==> src/rtl/sna_response.sv <==
// SNA response transmitter: turns an AXI-Lite read/write response
// into a header+tail packet on the NoC and acks the AXI side.
module sna_response #(
  parameter int FLIT_W = 37,
  parameter int NUM_VC = 8
) (
  input  logic              clock,
  input  logic              reset,
  input  logic [FLIT_W-1:0] header,
  input  logic [FLIT_W-1:0] tail,
  input  logic              rvalid,
  input  logic              bvalid,
  input  logic [NUM_VC-1:0] is_allocatable,
  input  logic [NUM_VC-1:0] is_on_off,
  output logic [FLIT_W-1:0] noc_data,
  output logic              is_valid,
  output logic              rready,
  output logic              bready
);

  localparam int VC_W  = $clog2(NUM_VC);
  localparam int VC_HI = FLIT_W - 3;

  localparam logic [1:0] IDLE      = 2'd0;
  localparam logic [1:0] WAIT_VC   = 2'd1;
  localparam logic [1:0] SEND_TAIL = 2'd2;
  localparam logic [1:0] ACK       = 2'd3;

  logic [1:0]      state;
  logic            kind_wr;
  logic [VC_W-1:0] vc;

  logic acking;
  logic vc_alloc;
  logic vc_on;

  // A pulse in flight means AXI has not yet dropped valid.
  assign acking   = rready | bready;
  assign vc_alloc = is_allocatable[vc];
  assign vc_on    = is_on_off[vc];

  // Packet sequencer with registered outputs.
  always_ff @(posedge clock) begin
    if (reset) begin
      state    <= IDLE;
      kind_wr  <= 1'b0;
      vc       <= '0;
      noc_data <= '0;
      is_valid <= 1'b0;
      rready   <= 1'b0;
      bready   <= 1'b0;
    end else begin
      is_valid <= 1'b0;
      rready   <= 1'b0;
      bready   <= 1'b0;
      unique case (state)
        IDLE: begin
          if (!acking) begin
            if (rvalid) begin
              kind_wr <= 1'b0;
              vc      <= header[VC_HI -: VC_W];
              state   <= WAIT_VC;
            end else if (bvalid) begin
              kind_wr <= 1'b1;
              vc      <= header[VC_HI -: VC_W];
              state   <= WAIT_VC;
            end
          end
        end
        WAIT_VC: begin
          if (vc_alloc && vc_on) begin
            noc_data <= header;
            is_valid <= 1'b1;
            state    <= SEND_TAIL;
          end
        end
        SEND_TAIL: begin
          if (vc_on) begin
            noc_data <= tail;
            is_valid <= 1'b1;
            state    <= ACK;
          end
        end
        ACK: begin
          rready <= ~kind_wr;
          bready <= kind_wr;
          state  <= IDLE;
        end
        default: state <= IDLE;
      endcase
    end
  end

endmodule

==> config.mk <==
export PLATFORM = ihp-sg13g2
export DESIGN_NAME = sna_response
export DESIGN_NICKNAME = d
export VERILOG_FILES = /design/src/rtl/sna_response.sv
export SDC_FILE = /design/constraint.sdc
export NUM_CORES = 1
export LEC_CHECK = 0
export BUFFER_PORTS_ARGS = -buffer_cell sg13g2_buf_2
export CAP_MARGIN = 25
export CORE_MARGIN = 25
export CORE_UTILIZATION = 52
export DETAILED_ROUTE_END_ITERATION = 8
export HOLD_SLACK_MARGIN = 0.08
export PLACE_DENSITY = 0.91
export SETUP_SLACK_MARGIN = 0.5
export SYNTH_ARGS = -nofsm -noshare
export SYNTH_HDL_FRONTEND = slang
export SYNTH_SLANG_ARGS = --single-unit
==> constraint.sdc <==
create_clock -name clock -period 1.9 [get_ports clock]
set_input_delay 0.19 -clock clock [delete_from_list [all_inputs] [get_ports clock]]
set_output_delay 0.19 -clock clock [all_outputs]
set_load 0.02 [all_outputs]
==> metrics.md, run 1 <==
| Metric | Value |
|---|---|
| Outcome | `complete, no violations` |
| Highest-delay cell along the critical path | `mux4_1` |
| R2R depth | `7` |
| Final net count | `550` |
| WP buf/inv | `2` |
| Syn Inst Count | `about 260` |
| Die width | `143 µm` |
| Netlist Area Pre-Place | `0.00454 mm²` |
| Final hold vios | `0` |
| Commonest non-fill, non-tap cell in the layout | `buf_2` |
| CTS max path bufs | `2` |
| Clock transition at path regs | `approximately 0.050 ns` |
| Total track usage | `0.0804` |
| Fraction of layout cells with a size suffix above 1 | `0.344` |
| GRT overflow | `0` |
| Synth cell types | `24` |
| Hold Crit Start | `rvalid` |
| Area Overhead vs Synth | `35.2%` |
| WS Path Type | `reg -> reg` |
| Row count | `24` |
| Skew-Pair Late Insertion Delay | `between 0.2 and 0.25 ns` |
| Well Taps | `0` |
| Vias in the first global route | `~2.6k` |
| Yosys reg bits | `46` |
| Fill count | `about 390` |
| Initial Util | `0.540` |
| Final setup vio count | `0` |
| Yosys Warn Count | `1` |
| CP max stage delay | `~0.25 ns` |
| Fin crit share | `0.704` |
| CTS tree | `built` |
| Clock Sinks | `46` |
| I/O Buffers | `roughly 130` |
| # hold bufs at CTS | `0` |
| Worst-path fanout max | `8` |
| Max-fanout violation count | `0` |
| RR Startpoint | `vc[1]` |
| WL per Instance | `~27 µm` |
| Crit path DAT | `~1.4 ns` |
| Min-Delay Endpoint | `kind_wr` |
| Initial DRC Count | `206` |
| Skew final | `just under 0.005 ns` |
| # IOs | `around 130` |
| Remaining DRCs | `0` |
| Final TNS setup | `0 ns` |
| Sequential fraction of the synthesis area | `0.497` |
| Worst vdd ir | `~4.3 mV` |
| Clock H-tree levels | `3` |
| Critical Path Source Type | `register` |
| Crit path cell chain | `mux2_1, mux4_1, nor2_2, nor2b_1, buf_4, buf_1, a221oi_1` |
| Worst-Margin Slew | `between 0.3 and 0.4 ns` |
| Total Wirelength | `about 12 mm` |
| Max-cap violations | `0` |
| Overall via count from detail_route | `2,408` |
| Required time of the critical path | `about 2.0 ns` |
| Diodes inserted | `0` |
| Hold path cells | `4` |
| Cell leakage power | `182 nW` |
| ANT nets after route | `0` |
| Core area | `around 0.0084 mm²` |
| Syn avg cell area | `about 18 µm²` |
| Critical R2R Capture | `noc_data[30]` |
| Die Span Y | `143 µm` |
| Slew HR | `0.848` |
| Max Freq | `between 700 and 800 MHz` |
| DR pass1 iterations | `4` |
| First-pass GRT wire length | `roughly 18 mm` |
| Via density | `5.28` |
| Post-DP HPWL | `between 10 and 15 mm` |
| GP Congestion | `0.545` |
| Overall Power | `0.00246 W` |
| PwrDens | `approximately 400 mW/mm²` |
| CTS root buffer | `buf_4` |
| Max-slew violations | `0` |
| Most frequent cells in the layout | `137 x buf_2, 46 x tiehi, 44 x dfrbpq_1, 41 x inv_1, 39 x o21ai_1` |
| Worst Hold Class | `in -> reg` |
| Pin count of the biggest net entering global routing | `9` |
| Kind of end point of the critical path | `register` |
| Die area | `roughly 0.021 mm²` |
| Total CTS buffers | `9` |
| Antenna violations before repair | `0` |
| RSZ-0062 raised after global routing | `false` |
| CP top delay family | `multiplexers` |
| Tmin final | `around 1.3 ns` |
| Setup slack, reg-to-reg | `~0.56 ns` |
==> report_power, final <==
part	internal, W	total, W	switching (W)
clock	0.000177	0.000374	0.000197
sequential	0.00146	0.00151	0.0000437
combinational	0.000263	0.000577	0.000314
total	0.00190	0.00246	0.000554
==> worst reg2reg max path, stage delays in order, from the launching register on <==
cell      delay (ns)
dfrbpq_2        0.24
mux2_1          0.18
mux4_1          0.25
nor2_2          0.08
nor2b_1         0.06
buf_4           0.11
buf_1           0.11
a221oi_1        0.17
==> registers in the layout, summed over array words and instances (netlist names) <==
register	cells
noc_data	37
vc	3
state	2
bready	1
is_valid	1
kind_wr	1
rready	1
==> synth_stat cells <==
master | n | share of area
tiehi | 1 | 0.0016
buf_16 | 4 | 0.040
nor2_1 | 3 | 0.0048
inv_1 | 39 | 0.047
nand2b_1 | 38 | 0.076
nor2_2 | 1 | 0.0024
and2_1 | 3 | 0.0060
or2_1 | 1 | 0.0020
nor2b_1 | 3 | 0.0060
nor3_1 | 2 | 0.0040
a221oi_1 | 37 | 0.12
a22oi_1 | 1 | 0.0024
mux2_1 | 7 | 0.028
a21oi_1 | 4 | 0.0080
dfrbpq_1 | 46 | 0.50
mux2_2 | 1 | 0.0044
buf_1 | 14 | 0.022
nand2_1 | 3 | 0.0048
nand3_1 | 1 | 0.0020
buf_8 | 1 | 0.0052
o21ai_1 | 39 | 0.078
buf_4 | 4 | 0.013
mux4_1 | 3 | 0.025
nor4_1 | 1 | 0.0024
==> worst max-delay path by stage <==
stage,startpoint,endpoint,slack [ns],cells after the start
2_1_floorplan,vc[1],noc_data[10],0.70,8
3_3_place_gp,vc[1],noc_data[12],0.53,7
3_5_place_dp,vc[1],noc_data[31],0.39,7
4_1_cts,vc[1],noc_data[31],0.49,6
5_1_grt,vc[1],noc_data[30],0.46,7
6_report,vc[1],noc_data[30],0.56,7
==> what timing repair did <==
item / 4_1_cts / 5_1_grt
setup buffers: 0 / 4
pin swaps: 0 / 3
resized for setup: 5 / 12
endpoints found under the setup margin: 27 / 33
gates cloned: 0 / 0
hold endpoints to repair: 0 / 0
==> per-layer routing <==
| layer | wire length [µm] | global-route usage | vias up | part of all wire |
|---|---|---|---|---|
| Metal2 | 6860 | 0.215 | 1047 | 0.56 |
| Metal3 | 4940 | 0.115 | 71 | 0.40 |
| Metal1 | - | - | 1290 | - |
| Metal5 | 0 | 0 | - | 0 |
| Metal4 | 531 | 0.00460 | 0 | 0.043 |
==> area by class of cell <==
class                      instances  area (µm²)  area share
sequential                        46        2260       0.368
multi-input combinational        148        1710       0.278
timing repair buffer             166        1480       0.242
tie                               46         334      0.0544
inverter                          39         212      0.0346
clock buffer                       9         131      0.0213
clock inverter                     2        10.9     0.00177
==> stage by stage <==
step	cell area (µm²)	util	hold slack (ns)	cells	worst slack (ns)
floorplan	4860	-	0.249	302	0.700
global placement	5920	0.704	0.256	441	0.528
detailed placement	5920	0.704	0.261	441	0.392
CTS	6070	0.722	0.162	452	0.494
global route	6130	0.730	0.183	456	0.462
finish	6130	0.730	0.171	456	0.563
==> kinds of logic (layout without fill, tap and decap cells) <==
| group | after synthesis | after routing | synth area share |
|---|---|---|---|
| buffers and inverters | 62 | 216 | 0.127 |
| multiplexers | 11 | 11 | 0.0576 |
| AO/OA/AOI/OAI | 81 | 81 | 0.207 |
| AND/OR/NAND/NOR | 56 | 56 | 0.110 |
| flip-flops | 46 | 46 | 0.497 |
| other | 1 | 46 | 0.00160 |
(Power assumes the default switching activity.)
==> inputs of run 2 (changes only) <==
--- a/config.mk
+++ b/config.mk
@@ -8,10 +8,10 @@
 export BUFFER_PORTS_ARGS = -buffer_cell sg13g2_buf_2
 export CAP_MARGIN = 25
 export CORE_MARGIN = 25
-export CORE_UTILIZATION = 52
+export CORE_UTILIZATION = 43
 export DETAILED_ROUTE_END_ITERATION = 8
 export HOLD_SLACK_MARGIN = 0.08
-export PLACE_DENSITY = 0.91
+export PLACE_DENSITY = 0.8
 export SETUP_SLACK_MARGIN = 0.5
 export SYNTH_ARGS = -nofsm -noshare
 export SYNTH_HDL_FRONTEND = slang
==> constraint.sdc (replaced) <==
create_clock -name clock -period 1.2 [get_ports clock]
set_input_delay 0.12 -clock clock [delete_from_list [all_inputs] [get_ports clock]]
set_output_delay 0.12 -clock clock [all_outputs]
set_load 0.02 [all_outputs]
==> run 2 against run 1 <==
The flow now finishes with violations (negative setup slack). Wire length rose by 2.7%. Clock power rose by 73%. Sequential power rose by 58%. Worst setup slack got worse by 0.66 ns. Register-to-register slack got worse by 0.66 ns. Sequential share of layout area fell by 2.8 points. Critical path depth rose by 1. First-iteration DRC count fell by 21%. Power rose by 68%. Sequential cell count did not move. Critical endpoint is now noc_data[31].
==> metrics.md, run 2 (synthesis results as in run 1) <==
| Metric | Value |
|---|---|
| Outcome | `finished, violations left` |
| Failing checks | `negative setup slack` |
| Crit path DAT | `1.36 ns (-0.05 ns)` |
| Clock H-tree levels | `3 (unchanged)` |
| Kind of end point of the critical path | `register` |
| Worst-Margin Slew | `0.164 ns (-0.218 ns)` |
| I/O Buffers | `133 (unchanged)` |
| Fill count | `520 (+34%)` |
| Worst slack, placed | `-0.0736 ns (-0.466 ns)` |
| Well Taps | `0 (unchanged)` |
| Initial DRC Count | `162 (-21%)` |
| Commonest non-fill, non-tap cell in the layout | `buf_2` |
| Final net count | `578 (+5.1%)` |
| Core area | `0.0100 mm² (+20%)` |
| Largest regs | `noc_data (37), vc (3), state (2)` |
| Post-DP HPWL | `10.4 mm (-0.10%)` |
| ANT nets after route | `0 (unchanged)` |
| Clock Sinks | `46 (unchanged)` |
| Most frequent cells in the layout | `139 x buf_2, 46 x tiehi, 41 x inv_1, 40 x buf_1, 39 x o21ai_1` |
| Vias in the first global route | `2,617 (+1.4%)` |
| Slew HR | `0.934 (+0.0869)` |
| Total track usage | `0.0713 (-0.00905)` |
| DR top layer | `Metal4` |
| Metal2 wire length | `6.93 mm (+1.1%)` |
| Max-slew violations | `0 (unchanged)` |
| Cell leakage power | `252 nW (+39%)` |
| WP buf/inv | `3 (+1)` |
| Max Freq | `771 MHz (+3.1%)` |
| Fraction of layout cells with a size suffix above 1 | `0.371 (+0.0266)` |
| Max-fanout violation count | `0 (unchanged)` |
| Worst Hold Class | `in -> reg` |
| Fin crit share | `1.08 (+0.377)` |
| Die width | `153 µm (+6.5%)` |
| CTS root buffer | `buf_4` |
| Final setup vio count | `35 (+35)` |
| Diodes inserted | `0 (unchanged)` |
| Max-cap violations | `0 (unchanged)` |
| Row count | `26 (+8.3%)` |
| RSZ-0062 raised after global routing | `true` |
| # IOs | `134 (unchanged)` |
| Max FFs per register | `37 (unchanged)` |
| Via density | `5.06 (-4.2%)` |
| Tmin final | `1.30 ns (-0.0407 ns)` |
| Highest-delay cell along the critical path | `dfrbpq_2` |
| Die Span Y | `153 µm (+6.5%)` |
| Largest Register | `noc_data` |
| Required time of the critical path | `1.27 ns (-0.70 ns)` |
| Skew-Pair Late Insertion Delay | `0.22 ns (about the same)` |
| WS Path Type | `reg -> reg` |
| WL per Instance | `26.0 µm (-4.0%)` |
| Setup WS post-layout | `-0.0962 ns (-0.659 ns)` |
| GRT overflow | `0 (unchanged)` |
| Worst vdd ir | `6.98 mV (+64%)` |
| Total Wirelength | `12.7 mm (+2.7%)` |
| Wire length on Metal4 | `262 µm (-51%)` |
| First-pass GRT wire length | `18.4 mm (+3.9%)` |
| Remaining DRCs | `0 (unchanged)` |
| CP top delay family | `buffers and inverters` |
| Initial Util | `0.452 (-0.0883)` |
| Routed wl Metal3 | `5.47 mm (+11%)` |
| DR pass1 iterations | `4 (unchanged)` |
| GP Congestion | `0.591 (+8.4%)` |
| Die area | `0.0233 mm² (+13%)` |
| Clock transition at path regs | `0.05 ns (about the same)` |
| Overall via count from detail_route | `2,468 (+2.5%)` |
| Hold_ws | `0.0988 ns (-0.0725 ns)` |
| Final hold vios | `0 (unchanged)` |
| CTS tree | `built` |
| Crit path cell chain | `buf_2, mux4_1, mux2_1, o21ai_1, or2_2, buf_8, buf_1, a221oi_1` |
| Critical Path Source Type | `register` |
| Worst-path fanout max | `7 (-1)` |
| CP max stage delay | `0.23 ns (-0.02 ns)` |
| PwrDens | `620 mW/mm² (+55%)` |
| Area Overhead vs Synth | `47.0%` |
| CTS max path bufs | `2 (unchanged)` |
| Final TNS setup | `-1.27 ns (-1.27 ns)` |
| Antenna violations before repair | `0 (unchanged)` |
| Pin count of the biggest net entering global routing | `9 (unchanged)` |
| Total CTS buffers | `9 (unchanged)` |
| Skew final | `0.00422 ns (-0.000592 ns)` |
[run 2: cell types whose count changed in the layout (fill, tap and decap cells not counted), moves of 2 or more]
cell and change:
buf_1 +15, buf_8 +11, dfrbpq_1 -7, buf_2 +2, dfrbpq_2 +7, buf_16 +2
[run 2: what timing repair did]
item | CTS | global route
endpoints found under the hold margin | 4 | 0
gates resized for setup | 8 | 18
setup buffers | 14 | 6
hold buffers | 1 | 0
endpoints found under the setup margin | 44 | 49
pin swaps | 12 | 13
[run 2: final timing paths]
kind              cells after the start  slack (ns)     from      endpoint
setup / recovery                      8        -0.1    vc[1]  noc_data[31]
hold / removal                        4         0.1   rvalid       kind_wr
setup reg to reg                      8        -0.1    vc[1]  noc_data[31]
hold reg to reg                       1        0.29  kind_wr        rready
[run 2: routing by layer]
metal | global-route usage | vias to the layer above
Metal5 | 0 | -
Metal4 | 0.000773 | 0
Metal3 | 0.111 | 37
Metal2 | 0.181 | 1077
Metal1 | - | 1354
[run 2: through the flow]
| step | std cells | instance area [µm²] | util | power [W] |
|---|---|---|---|---|
| final | 488 | 6670 | 0.664 | 0.00414 |
| after CTS | 482 | 6490 | 0.646 | 0.00408 |
| after global placement | 452 | 6140 | 0.611 | 0.00334 |
| after detailed placement | 452 | 6140 | 0.611 | 0.00337 |
| after floorplan | 302 | 4880 | - | 0.00301 |
| after global routing | 488 | 6670 | 0.664 | 0.00433 |
[run 2: layout make-up]
cell class	count	area, µm²	area share
Timing Repair Buffer	194	1960	0.294
Clock inverter	2	10.9	0.00163
Tie cell	46	334	0.0501
Inverter	39	212	0.0318
Clock buffer	13	160	0.0239
Multi-Input combinational cell	148	1720	0.258
Sequential cell	46	2270	0.340
[run 2: power breakdown]
group	internal [W]	total, W	switching [W]
sequential	0.00232	0.00239	0.0000682
combinational	0.000567	0.00110	0.000536
clock	0.000318	0.000648	0.000330
[run 2: tightest hold or removal path, stage by stage]
cell and delay [ns]:
buf_2 0.07, nor2_2 0.04, a21oi_2 0.03, nor2_1 0.03
==> inputs of run 3 (changes only) <==
--- a/config.mk
+++ b/config.mk
@@ -5,12 +5,15 @@
 export SDC_FILE = /design/constraint.sdc
 export NUM_CORES = 1
 export LEC_CHECK = 0
+export ABC_CLOCK_PERIOD_IN_PS = 1200
 export BUFFER_PORTS_ARGS = -buffer_cell sg13g2_buf_2
 export CAP_MARGIN = 25
+export CORE_ASPECT_RATIO = 0.5
 export CORE_MARGIN = 25
 export CORE_UTILIZATION = 43
 export DETAILED_ROUTE_END_ITERATION = 8
 export HOLD_SLACK_MARGIN = 0.08
+export MAX_ROUTING_LAYER = Metal4
 export PLACE_DENSITY = 0.8
 export SETUP_SLACK_MARGIN = 0.5
 export SYNTH_ARGS = -nofsm -noshare
==> run 3 against run 2 <==
The flow still finishes with violations (negative setup slack). Core utilization is 0.86 points higher. Via count fell by 2.5%. First-iteration DRC count is 16% lower. Hold slack improved by 0.042 ns. Critical path type unchanged.
==> metrics.md, run 3 (synthesis results as in run 1) <==
| Metric | Value |
|---|---|
| Outcome | `finished, violations left` |
| Failing checks | `negative setup slack` |
| Crit path DAT | `1.27 ns (-0.09 ns)` |
| CP max stage delay | `0.22 ns (about the same)` |
| Row count | `18 (-31%)` |
| Routed wl Metal3 | `4.57 mm (-17%)` |
| Worst-path fanout max | `8 (+1)` |
| Placed instance count | `453 (+0.22%)` |
| Wire length on Metal4 | `149 µm (-43%)` |
| Worst-Margin Slew | `0.187 ns (+0.0223 ns)` |
| Die area | `0.0239 mm² (+2.7%)` |
| Clock transition at path regs | `0.03 ns (-0.02 ns)` |
| Clock Sinks | `46 (unchanged)` |
| Worst slack, placed | `-0.0653 ns (+0.00828 ns)` |
| Tmin final | `1.25 ns (-0.0431 ns)` |
| Overall via count from detail_route | `2,407 (-2.5%)` |
| Clock H-tree levels | `3 (unchanged)` |
| Comb pwr share | `0.239 (-0.028)` |
| Register area | `0.00226 mm² (-0.32%)` |
| Max-cap violations | `0 (unchanged)` |
| Slew HR | `0.926 (-0.00891)` |
| GP Congestion | `0.718 (+21%)` |
| ANT nets after route | `0 (unchanged)` |
| CTS max path bufs | `2 (unchanged)` |
| Max FFs per register | `37 (unchanged)` |
| Critical Path Source Type | `register` |
| RSZ-0062 raised after global routing | `true` |
| Max-slew violations | `0 (unchanged)` |
| Antenna violations before repair | `0 (unchanged)` |
| # hold bufs at CTS | `0 (-1)` |
| WS Path Type | `reg -> reg` |
| Remaining DRCs | `0 (unchanged)` |
| Fill count | `514 (-1.2%)` |
| Levels on crit path | `8 (unchanged)` |
| Total track usage | `0.0920 (+0.0206)` |
| Metal2 wire length | `7.29 mm (+5.1%)` |
| Largest Register | `noc_data` |
| Area Overhead vs Synth | `45.7%` |
| First-pass GRT wire length | `18.2 mm (-1.0%)` |
| # IOs | `134 (unchanged)` |
| Required time of the critical path | `1.22 ns (-0.05 ns)` |
| Final net count | `570 (-1.4%)` |
| Most frequent cells in the layout | `137 x buf_2, 46 x tiehi, 41 x inv_1, 41 x dfrbpq_1, 39 x o21ai_1` |
| Post-DP HPWL | `10.0 mm (-3.3%)` |
| Worst vdd ir | `10.4 mV (+49%)` |
| Die width | `195 µm (+28%)` |
| CP Launch Point | `vc[1]` |
| DR pass1 iterations | `4 (unchanged)` |
| Skew-Pair Late Insertion Delay | `0.17 ns (-0.05 ns)` |
| Cell leakage power | `241 nW (-4.2%)` |
| Overall Power | `0.00445 W (+7.5%)` |
| Die Span Y | `123 µm (-20%)` |
| Post-DP Area | `0.00610 mm² (-0.62%)` |
| Pin count of the biggest net entering global routing | `9 (unchanged)` |
| R2R depth | `8 (unchanged)` |
| Max-fanout violation count | `0 (unchanged)` |
| Power Internal | `0.00347 W (+8.5%)` |
| Clk network pwr share | `0.225 (+0.068)` |
| CP top delay family | `buffers and inverters` |
| Initial Util | `0.462 (+0.0100)` |
| Multi-input combinational cell area | `0.00171 mm² (-0.42%)` |
| RR Startpoint | `vc[1]` |
| Final hold vios | `0 (unchanged)` |
| Fin crit share | `1.04 (-0.0359)` |
| Final std cells w/o fill | `481 (-1.4%)` |
| Post-route cell area | `0.00661 mm² (-0.90%)` |
| Setup slack, reg-to-reg | `-0.05 ns (+0.04 ns)` |
| I/O Buffers | `133 (unchanged)` |
| Critical Path Sink | `noc_data[18]` |
| Via density | `5.00 (-1.1%)` |
| Final setup vio count | `17 (-51%)` |
| Setup WS post-layout | `-0.0531 ns (+0.0431 ns)` |
| WP buf/inv | `3 (unchanged)` |
| GRT overflow | `0 (unchanged)` |
| CTS tree | `built` |
| Commonest non-fill, non-tap cell in the layout | `buf_2` |
| Highest-delay cell along the critical path | `dfrbpq_2` |
| Diodes inserted | `0 (unchanged)` |
| Crit path cell chain | `buf_1, mux4_1, mux2_1, o21ai_1, or2_1, buf_4, buf_8, a221oi_1` |
| Vias in the first global route | `2,578 (-1.5%)` |
| Psw | `0.000972 W (+4.1%)` |
| Largest regs | `noc_data (37), vc (3), state (2)` |
| Critical R2R Capture | `noc_data[18]` |
| Total Wirelength | `12.0 mm (-5.2%)` |
| Max Freq | `798 MHz (+3.4%)` |
| Core area | `0.00983 mm² (-2.2%)` |
| PwrDens | `673 mW/mm² (+8.5%)` |
| Skew final | `0.00263 ns (-0.00159 ns)` |
| Well Taps | `0 (unchanged)` |
| Sw Share | `0.219 (-0.00702)` |
| Initial DRC Count | `136 (-16%)` |
| CTS root buffer | `buf_8` |
| WL per Instance | `25.0 µm (-3.8%)` |
| Fraction of layout cells with a size suffix above 1 | `0.356 (-0.0154)` |
| Kind of end point of the critical path | `register` |
| Sequential share of power | `0.537 (-0.040)` |
| Total CTS buffers | `9 (unchanged)` |
| Worst Hold Class | `in -> reg` |
==> run 3: changes by cell type in the layout (fill, tap and decap cells not counted), sizes merged <==
cell | before | now
dlygate4sd3 | 1 | 0
buf | 206 | 200
==> run 3: final cells by class <==
type	count	area share
clock buffers	14	0.0376
clock inverters	2	0.00165
inverters	39	0.0321
multi-input cells	148	0.259
flip-flops and latches	46	0.342
tie cells	46	0.0505
repair buffers	186	0.276
==> run 3: power by group through the flow <==
stage	logic [W]	registers (W)	clock network, W
finish	0.00106	0.00239	0.000999
global route	0.00116	0.00240	0.00109
CTS	0.00101	0.00239	0.00102
detailed placement	0.000940	0.00241	0
global placement	0.000926	0.00240	0
floorplan	0.000521	0.00249	0
==> run 3: worst min path at each step <==
stage                       start           end  depth (start not counted)
final                       reset  noc_data[25]                          2
after floorplan            rvalid       kind_wr                          3
after global placement    kind_wr        rready                          1
after global routing       rvalid       kind_wr                          4
after detailed placement  kind_wr        rready                          1
after CTS                   reset  noc_data[23]                          2
==> run 3: timing repair <==
action / CTS / global route
pin swaps: 7 / 12
endpoints found under the setup margin: 44 / 44
setup buffers: 5 / 7
hold endpoints to repair: 0 / 0
resized for setup: 14 / 6
==> run 3: worst reg2reg max path: stages, from the launching register on <==
cell	delay, ns
dfrbpq_2	0.22
buf_1	0.09
mux4_1	0.12
mux2_1	0.12
o21ai_1	0.05
or2_1	0.14
buf_4	0.11
buf_8	0.09
a221oi_1	0.15
==> run 3: through the flow <==
stage	hold WS (ns)	util	TNS, ns
floorplan	0.243	-	0
global placement	0.262	0.620	-0.217
detailed placement	0.270	0.620	-1.04
CTS	0.135	0.660	-0.317
global route	0.140	0.672	-3.28
finish	0.140	0.672	-0.274
==> run 3: layer usage <==
| metal | share of wire | GRT usage |
|---|---|---|
| Metal2 | 0.61 | 0.178 |
| Metal3 | 0.38 | 0.0965 |
| Metal5 | 0 | - |
| Metal4 | 0.012 | 0 |
